`config.mk`:
```
export PLATFORM = asap7
export DESIGN_NAME = kgp_trace_buffer
export DESIGN_NICKNAME = d
export VERILOG_FILES = /design/src/rtl/kgp_trace_buffer_pkg.sv /design/src/rtl/kgp_trace_buffer_ram.sv /design/src/rtl/kgp_trace_buffer.sv
export SDC_FILE = /design/constraint.sdc
export NUM_CORES = 2
export LEC_CHECK = 0
export BUFFER_PORTS_ARGS = -buffer_cell BUFx4_ASAP7_75t_R
export CORE_ASPECT_RATIO = 0.5
export CORE_MARGIN = 1.5
export CORE_UTILIZATION = 56
export CORNER = TC
export DETAILED_ROUTE_END_ITERATION = 8
export PLACE_DENSITY = 0.81
export SKIP_CTS_REPAIR_TIMING = 1
export SYNTH_ARGS = -nofsm -noshare
export SYNTH_HDL_FRONTEND = slang
export SYNTH_SLANG_ARGS = --single-unit
```
`constraint.sdc`:
```
# times in ps, capacitances in fF
create_clock -name clk -period 300 [get_ports clk]
set_input_delay 15 -clock clk [delete_from_list [all_inputs] [get_ports clk]]
set_output_delay 15 -clock clk [all_outputs]
set_load 1 [all_outputs]
```
`src/rtl/kgp_trace_buffer_pkg.sv`:
```
// Shared types and constants for the KGP-RISC trace capture unit:
// FSM state encodings, capture modes and the field layout of one trace entry.
package kgp_trace_buffer_pkg;

    typedef enum logic [2:0] {
        S_IDLE    = 3'd0,
        S_ARMED   = 3'd1,
        S_CAPTURE = 3'd2,
        S_POST    = 3'd3,
        S_DONE    = 3'd4
    } state_e;

    localparam logic MODE_LINEAR = 1'b0;
    localparam logic MODE_RING   = 1'b1;

    // Word offsets (in units of W) of each field inside a stored entry.
    localparam int OFF_PC    = 0;
    localparam int OFF_NPC   = 1;
    localparam int OFF_INSTR = 2;
    localparam int OFF_ALU   = 3;
    localparam int N_FIELDS  = 4;

endpackage

```
`src/rtl/kgp_trace_buffer_ram.sv`:
```
// Trace storage: DEPTH entries, one synchronous write port and one
// asynchronous read port. Contents are not reset.
module kgp_trace_buffer_ram #(
    parameter int DW    = 128,
    parameter int DEPTH = 16,
    parameter int AW    = 4
) (
    input  logic          clk,
    input  logic          we_i,
    input  logic [AW-1:0] waddr_i,
    input  logic [DW-1:0] wdata_i,
    input  logic [AW-1:0] raddr_i,
    output logic [DW-1:0] rdata_o
);

    logic [DW-1:0] mem [DEPTH];

    always_ff @(posedge clk) begin
        if (we_i) mem[waddr_i] <= wdata_i;
    end

    assign rdata_o = mem[raddr_i];

endmodule

```
`src/rtl/kgp_trace_buffer.sv`:
```
// Execution-trace capture for KGP-RISC: linear/ring capture, PC trigger with
// post-trigger count, and a first-word-fall-through valid/ready drain port.
module kgp_trace_buffer
    import kgp_trace_buffer_pkg::*;
#(
    parameter int W        = 32,
    parameter int DEPTH    = 16,
    parameter int POST_CNT = 8
) (
    input  logic                       clk,
    input  logic                       rst,
    input  logic                       start,
    input  logic                       stop,
    input  logic                       mode,
    input  logic                       trig_en,
    input  logic [W-1:0]               trig_pc,
    input  logic                       step,
    input  logic [W-1:0]               pc,
    input  logic [W-1:0]               new_pc,
    input  logic [W-1:0]               instruction,
    input  logic [W-1:0]               aluresult,
    output logic                       rd_valid,
    input  logic                       rd_ready,
    output logic [W-1:0]               rd_pc,
    output logic [W-1:0]               rd_new_pc,
    output logic [W-1:0]               rd_instr,
    output logic [W-1:0]               rd_alu,
    output logic [$clog2(DEPTH+1)-1:0] count,
    output logic                       overflow,
    output logic                       triggered,
    output logic                       busy,
    output logic [2:0]                 dbg_state_o
);

    localparam int AW = $clog2(DEPTH);
    localparam int CW = $clog2(DEPTH+1);
    localparam int DW = N_FIELDS * W;
    localparam logic [CW-1:0] FULL     = CW'(DEPTH);
    localparam logic [CW-1:0] ALMOST   = CW'(DEPTH - 1);
    localparam logic [CW-1:0] POST_LD  = CW'(POST_CNT);

    // Read port handshake: an entry is offered only in DONE with count!=0;
    // rd_valid && rd_ready at a posedge pops it (rd_ptr++, count--).
    state_e          state_q, state_d;
    logic [AW-1:0]   wr_ptr_q, wr_ptr_d, rd_ptr_q, rd_ptr_d;
    logic [CW-1:0]   count_q, count_d, post_q, post_d;
    logic            overflow_q, overflow_d, triggered_q, triggered_d;
    logic            mode_q, mode_d;
    logic [W-1:0]    trig_pc_q, trig_pc_d;
    logic [DEPTH-1:0] vld_q;
    logic            we, full, capturing, trig_hit;
    logic [DW-1:0]   wdata, rdata;

    assign full      = (count_q == FULL);
    assign capturing = (state_q == S_ARMED) || (state_q == S_CAPTURE) || (state_q == S_POST);
    assign trig_hit  = step && (pc == trig_pc_q);
    assign wdata     = {aluresult, instruction, new_pc, pc};

    always_comb begin
        state_d     = state_q;
        wr_ptr_d    = wr_ptr_q;
        rd_ptr_d    = rd_ptr_q;
        count_d     = count_q;
        post_d      = post_q;
        overflow_d  = overflow_q;
        triggered_d = triggered_q;
        mode_d      = mode_q;
        trig_pc_d   = trig_pc_q;
        we          = 1'b0;
        if (start) begin
            state_d     = trig_en ? S_ARMED : S_CAPTURE;
            wr_ptr_d    = '0;
            rd_ptr_d    = '0;
            count_d     = '0;
            post_d      = '0;
            overflow_d  = 1'b0;
            triggered_d = 1'b0;
            mode_d      = mode;
            trig_pc_d   = trig_pc;
        end else begin
            if (capturing && step) begin
                we       = 1'b1;
                wr_ptr_d = wr_ptr_q + AW'(1);
                if (full) begin
                    rd_ptr_d   = rd_ptr_q + AW'(1);
                    overflow_d = 1'b1;
                end else begin
                    count_d = count_q + CW'(1);
                end
            end
            unique case (state_q)
                S_ARMED: begin
                    if (trig_hit) begin
                        triggered_d = 1'b1;
                        post_d      = POST_LD;
                        state_d     = (POST_CNT == 0) ? S_DONE : S_POST;
                    end else if (stop) begin
                        state_d = S_DONE;
                    end
                end
                S_CAPTURE: begin
                    if ((step && mode_q == MODE_LINEAR && count_q == ALMOST) || stop)
                        state_d = S_DONE;
                end
                S_POST: begin
                    if (step) post_d = post_q - CW'(1);
                    if ((step && post_q == CW'(1)) || stop) state_d = S_DONE;
                end
                S_DONE: begin
                    if (count_q != '0 && rd_ready) begin
                        rd_ptr_d = rd_ptr_q + AW'(1);
                        count_d  = count_q - CW'(1);
                    end
                end
                default: ;
            endcase
        end
    end

    always_ff @(posedge clk) begin
        if (!rst) begin
            state_q     <= S_IDLE;
            wr_ptr_q    <= '0;
            rd_ptr_q    <= '0;
            count_q     <= '0;
            post_q      <= '0;
            overflow_q  <= 1'b0;
            triggered_q <= 1'b0;
            mode_q      <= MODE_LINEAR;
            trig_pc_q   <= '0;
            vld_q       <= '0;
        end else begin
            state_q     <= state_d;
            wr_ptr_q    <= wr_ptr_d;
            rd_ptr_q    <= rd_ptr_d;
            count_q     <= count_d;
            post_q      <= post_d;
            overflow_q  <= overflow_d;
            triggered_q <= triggered_d;
            mode_q      <= mode_d;
            trig_pc_q   <= trig_pc_d;
            if (we) vld_q[wr_ptr_q] <= 1'b1;
        end
    end

    kgp_trace_buffer_ram #(.DW(DW), .DEPTH(DEPTH), .AW(AW)) u_ram (
        .clk     (clk),
        .we_i    (we),
        .waddr_i (wr_ptr_q),
        .wdata_i (wdata),
        .raddr_i (rd_ptr_q),
        .rdata_o (rdata)
    );

    // Slots never written since reset read as zero so the port is defined out of reset.
    always_comb begin
        rd_pc     = '0;
        rd_new_pc = '0;
        rd_instr  = '0;
        rd_alu    = '0;
        if (vld_q[rd_ptr_q]) begin
            rd_pc     = rdata[OFF_PC*W    +: W];
            rd_new_pc = rdata[OFF_NPC*W   +: W];
            rd_instr  = rdata[OFF_INSTR*W +: W];
            rd_alu    = rdata[OFF_ALU*W   +: W];
        end
    end

    assign rd_valid    = (state_q == S_DONE) && (count_q != '0);
    assign count       = count_q;
    assign overflow    = overflow_q;
    assign triggered   = triggered_q;
    assign busy        = capturing;
    assign dbg_state_o = state_q;

endmodule

```
======== Word-level counts from Yosys, hierarchy flattened ========
Memories as Yosys holds them, arrays and structs flattened. A register that Yosys moved wholly into a read port is not among the register bits.
Index checks and enable logic that the tools add are counted.
Widths: inputs -> output; s select.
operators by class
  bitwise gates (word level) .............. 3
  muxes and demuxes ....................... 31
  reductions and logical operators ........ 20
  add/subtract/negate cells ............... 5
  $lt $le $gt $ge ......................... 3
  equality and inequality tests ........... 13
operators by type and width
  cell                 number
  $mux 32              4
  $eq 32x32->1         1
  $mux 5               6
  $mux 4               5
  $or 16x16->16        1
  $mux 3               5
  $lt 4x5->1 const B   2
  $pmux 5 s2           1
  $sub 5x1->5 const B  2
  $pmux 3 s3           1
  $add 4x1->4 const B  2
  $logic_and 1x1->1    8
  $eq 3x2->1 const B   2
  $mux 1               6
  $ne 3x2->1 const B   2
  $add 5x1->5 const B  1
  $eq 5x1->1 const B   1
  $eq 5x4->1 const B   1
  $eq 5x5->1 const B   1
  $reduce_bool 5->1    1
  $bmux 1 s4           1
  $demux 1 s4          1
  $ge 4x1->1 const B   1
  $logic_or 1x1->1     4
  12 further kinds     15
word-level totals
  output and inout port bits .............. 140
  bits in registers ....................... 72
  bits of input ports ..................... 168
  logic and storage cells ................. 86
  memories kept ........................... 1
  memory bits (writable) .................. 2,048
memory list
  memory     words  bits a word  rd ports  clocked after Yosys merged registers in  write ports  line                        text
  u_ram.mem  16     128          1         1                                        1            kgp_trace_buffer_ram.sv:16  logic [DW-1:0] mem [DEPTH];

======== Depth between registers and ports, before layout ========
  word-level depth ........................ 8
  mapped depth ............................ 10

======== Cells and area by module ========
Synthesis repeated with hierarchy kept, for this count alone.
second synthesis, totals
  cell total of the unflattened synthesis .. 11,112
  area total of the unflattened synthesis .. 1,415.470 µm²
by module, submodules not included
  module                cells each  area each (µm²)  times used
  kgp_trace_buffer_ram  10,537      1,345.195        1
  kgp_trace_buffer      575         70.276           1

======== Least setup slack after synthesis ========
No wires, ideal clock.
  path kind ............................... reg-to-reg
  start point ............................. register state_q[0] (netlist: dbg_state_o[0])
  end point ............................... register vld_q[4]
  stages on the path, launching flop included .. 9
  arrival ................................. 293.3 ps
  slack ................................... -11.2 ps
  clock period less this slack ............ 311.2 ps
  cells stage by stage .................... DFFHQNx1 -> NAND2x2 -> AND4x1 -> AND3x1 -> AND3x1 -> BUFx3 -> BUFx4f -> BUFx2 -> OA21x2
between the ends
  cells in the longest elaborated chain, start to end .. 6
  elaborated cells between the ends (all ways) .. 8
  classes of those cells .................. eq/ne: 3; mux: 2; reduce/logical: 3
ends and longest elaborated chain
  item                                             line                     text
  start, declared                                  kgp_trace_buffer.sv:44   state_e state_q, state_d;
  start signal, assigned                           kgp_trace_buffer.sv:133  state_q <= state_d;
  $eq 3x1->1 / $eq 3x2->1 (equally long branches)  kgp_trace_buffer.sv:55   assign capturing = (state_q == S_ARMED) || (state_q == S_CAPTURE) || (state_q == S_POST);
  $logic_or 1x1->1                                 kgp_trace_buffer.sv:55
  $logic_or 1x1->1 *                               kgp_trace_buffer.sv:55
  $logic_and 1x1->1 *                              kgp_trace_buffer.sv:81   if (capturing && step) begin
  $mux 1 *                                         kgp_trace_buffer.sv:81
  $mux 1 *                                         kgp_trace_buffer.sv:70   if (start) begin
  end signal, assigned                             kgp_trace_buffer.sv:131  vld_q <= '0;
  end signal, assigned by index                    kgp_trace_buffer.sv:142  if (we) vld_q[wr_ptr_q] <= 1'b1;
  end, declared                                    kgp_trace_buffer.sv:50   logic [DEPTH-1:0] vld_q;
Every way passes the cells marked *; elsewhere a longest branch is shown, timed or not.
A chain may end at the register's enable or synchronous reset.

======== Worst setup path in the final report ========
  start point ............................. register rd_ptr_q[0]
  end point ............................... output rd_alu[25]
between the ends
  cells in the longest elaborated chain, start to end .. 3
ends and longest elaborated chain
  item                          line                     text
  start, declared               kgp_trace_buffer.sv:45   logic [AW-1:0] wr_ptr_q, wr_ptr_d, rd_ptr_q, rd_ptr_d;
  start signal, assigned        kgp_trace_buffer.sv:135  rd_ptr_q <= rd_ptr_d;
  $bmux 1 s4                    kgp_trace_buffer.sv:161  if (vld_q[rd_ptr_q]) begin
  $mux 1 (not written as such)  kgp_trace_buffer.sv:161
  $mux 32                       kgp_trace_buffer.sv:161
  end, declared                 kgp_trace_buffer.sv:27   output logic [W-1:0] rd_alu,
Every way passes these cells. The select of a mux whose other input is x is not followed.

==> reports/metrics.csv <==
stage,metric,value,unit
outcome,status,"finished, violations left",
outcome,failing checks,negative setup slack,
logic_synthesis,Post-Synthesis Net Count,11220,
sta,worst slew pin tran,181.6,ps
logic_synthesis,Post-synth ARST share,0,%
logic_synthesis,"Top FF cell, synth",DFFHQNx1,
logic_synthesis,"Distinct cells, synth",39,
sta,Fmax,1933,MHz
grt,GRT busiest layer,M2,
critical_path,Buf/Inv on CP,3,
placed_design,Placer Congestion,0.5821,
grt,pin count of the biggest net entering global routing,97,
cts,worst skew pair latency,112,ps
placed_design,Port Buf Inserts,307,
cts,H-tree levels,3,
logic_synthesis,Yosys top cell area share,43.33,%
route,WL M3,16.68,mm
finish,Area Overhead vs Synth,11.63,%
critical_path,critical-path cell with the highest stage delay,DFFHQNx3,
sta,sum of negative setup slack,-89228,ps
finish,proportion of layout cells with a drive suffix above 1,32.22,%
critical_path,"CP delay by family, top",buffers and inverters,
route,vias,101200,
route,first-pass iteration count of the detailed router,6,
hold_path,Hold Path Stages,5,
cts,CTS Root Cell,BUFx16f,
route,DRC violations left,0,
placed_design,Placed Area,1476,um2
route,Routed Antenna Nets,0,
sta,Final WS setup,-217.4,ps
critical_path,critical path endpoint category,primary output,
power,pwr dens,11710,nW/um2
critical_path,cell mode on critical path,OA21x2,
sta,minimum clock period,517.4,ps
die,Core ar.,2523,um2
finish,nets@finish,11930,
die,Die Y,38.69,um
grt,gr ovfl total,0,
die,Rows,131,
logic_synthesis,yosys warns,1,
power,P_sw,4.140,mW
critical_path,worst path required time,285,ps
sta,unrepaired setup endpoints after global routing,true,
logic_synthesis,Cells after Synth,11060,
route,final wirelength,33.81,mm
power,Comb pwr share,12.1,%
grt,GRT M3 Usage,26.92,%
sta,final max-slew violation count,0,
sta,# setup viols final,2166,
sta,relative slew slack,43.26,%
placed_design,Post-Place Cells,11440,
power,Clock power frac,37.6,%
cts,clock sinks,2120,
critical_path,Critical Path AT,502,ps
run,MaxCap Viol Count,0,
logic_synthesis,"count leader, synth",AO21x1,
critical_path,CP Cell Sequence,BUFx6f -> BUFx24 -> AND2x4 -> AO21x1 -> OA21x2 -> OAI21x1 -> AND3x1 -> OA21x2 -> BUFx4,
power,Final Power,18.65,mW
cts,clock buffer depth,3,
finish,Finished Layout Cells,12240,
sta,crit share post-route,172.5,%
power,Sequential Power Share,50.3,%
logic_synthesis,area of the mapped netlist,1427,um2
sta,hold_ws,7.360,ps
placed_design,detailed placement HPWL,21.46,mm
cts,Worst-path clk slew,21,ps
logic_synthesis,most instantiated cells after synthesis,"AO21x1 (2859), DFFHQNx1 (2120), NOR2x1 (2057)",
hold_path,min-delay worst type,primary input to flop,
route,via/cell ratio,8.272,
logic_synthesis,post-synthesis register bit count,2120,
route,M4 wire length,4.227,mm
power,Sw Share,22.20,%
critical_path,max incr delay on CP,84,ps
die,IO Pins,308,
grt,GRT Util Overall,13.01,%
route,initial DRC count,2470,
sta,Final Hold Fails,0,
power,Leak,1817,nW
route,routed length per placed instance,2.763,um
power,Pint,14.51,mW
grt,M2 global-route usage,32.08,%
logic_synthesis,"top cells by area, synth","DFFHQNx1 (43%), AO21x1 (18%), NOR2x1 (13%)",
finish,Ant. Diodes,0,
grt,GRT M4 Usage,2.118,%
critical_path,cell count along the critical path,9,
logic_synthesis,syn avg cell area,0.1290,um2
grt,vias in the first global route,86580,
route,WL M2,12.10,mm
sta,Setup Skew,16.01,ps
critical_path,Worst Setup Start Kind,flop,
critical_path,Register-to-Register Path Depth,9,
die,Die Wd,74.38,um
cts,CTS tree,done,
cts,CTS Buf Count,97,
logic_synthesis,"Seq/Total Area, Yosys",43.33,%
die,Initial Utilization,56.54,%
die,Die ar.,2878,um2
finish,fin area,1592,um2
critical_path,Worst Setup Path Type,flop to primary output,
grt,first-pass GRT wire length,48.49,mm
logic_synthesis,post-synth top area cell,DFFHQNx1,
power,worst vdd ir,7.561,mV
placed_design,dpl ws,-70.14,ps
finish,end-of-flow core utilization,63.12,%
critical_path,CP max FO,65,
[cell families after synthesis]
family          after synthesis  synth area share [%]
compound gates             4331                 28.97
flops                      2120                 43.33
simple gates               3335                 20.50
buf+inv                    1244                 6.902
xor+xnor                     26                0.3005
[final timing paths]
check	from	endpoint	slack, ps
worst max-delay path	rd_ptr_q[0]	rd_alu[25]	-217
worst min-delay path	new_pc[7]	u_ram.mem[3][39]	7
worst max register to register	dbg_state_o[1]	u_ram.mem[0][113]	-71
worst min register to register	overflow	overflow	54
[registers in the layout, indices dropped and copies added, names as in the netlist]
signal / cells
overflow: 1
post_q: 5
u_ram.mem: 2048
vld_q: 16
count: 5
trig_pc_q: 32
triggered: 1
mode_q: 1
rd_ptr_q: 4
dbg_state_o: 3
wr_ptr_q: 4
[layout make-up]
cell class | instances | area, um2
fill | 11680 | 930.6
multi-input combinational | 7692 | 714.9
sequential | 2120 | 618.3
timing repair buffer | 1676 | 182.5
clock buffer | 154 | 53.99
tap | 395 | 11.52
inverter | 172 | 7.786
clock inverter | 26 | 3.412
[worst register-to-register path, stage by stage (launching register included)]
cell and delay, ps:
DFFHQNx1 63, NAND2x2 20, AND4x2 45, AND3x1 36
AND3x1 35, BUFx10 34, BUFx6f 59, BUFx6f 29
NOR2x1 15, AO21x1 23
[placed cells by master (no fill, tap or decap), drive strengths merged]
master	Yosys	final
AO21	2954	2954
DFFHQN	2120	2120
NOR2	2057	2057
BUF	1072	1830
AND2	922	922
OA21	535	535
OAI21	514	514
OA211	301	301
INV	172	195
NAND2	178	178
AND3	151	151
XNOR2	25	25
OR4	10	10
AOI21	8	8
AO22	7	7
OR3	5	5
AND4	5	5
OAI22	4	4
AO221	4	4
OR5	3	3
CKINVDC	0	3
AOI211	2	2
NOR3	2	2
AND5	1	1
OA222	1	1
OR2	1	1
AO211	1	1
XOR2	1	1
[per-layer routing]
layer / up-vias / part of all wire, %
M7: - / 0
M6: 0 / 0.0089
M5: 4 / 2.3
M4: 683 / 13
M3: 7028 / 49
M2: 55240 / 36
M1: 38250 / -
[power groups by stage]
stage | Clock [mW] | Combinational (mW) | Sequential (mW)
floorplan | 0 | 1.75 | 9.66
global route | 7.24 | 2.35 | 9.38
detailed placement | 0 | 2.06 | 9.68
CTS | 7.00 | 2.07 | 9.40
finish | 7.02 | 2.26 | 9.38
global placement | 0 | 2.05 | 9.68
Power figures use the tool's default switching activity.
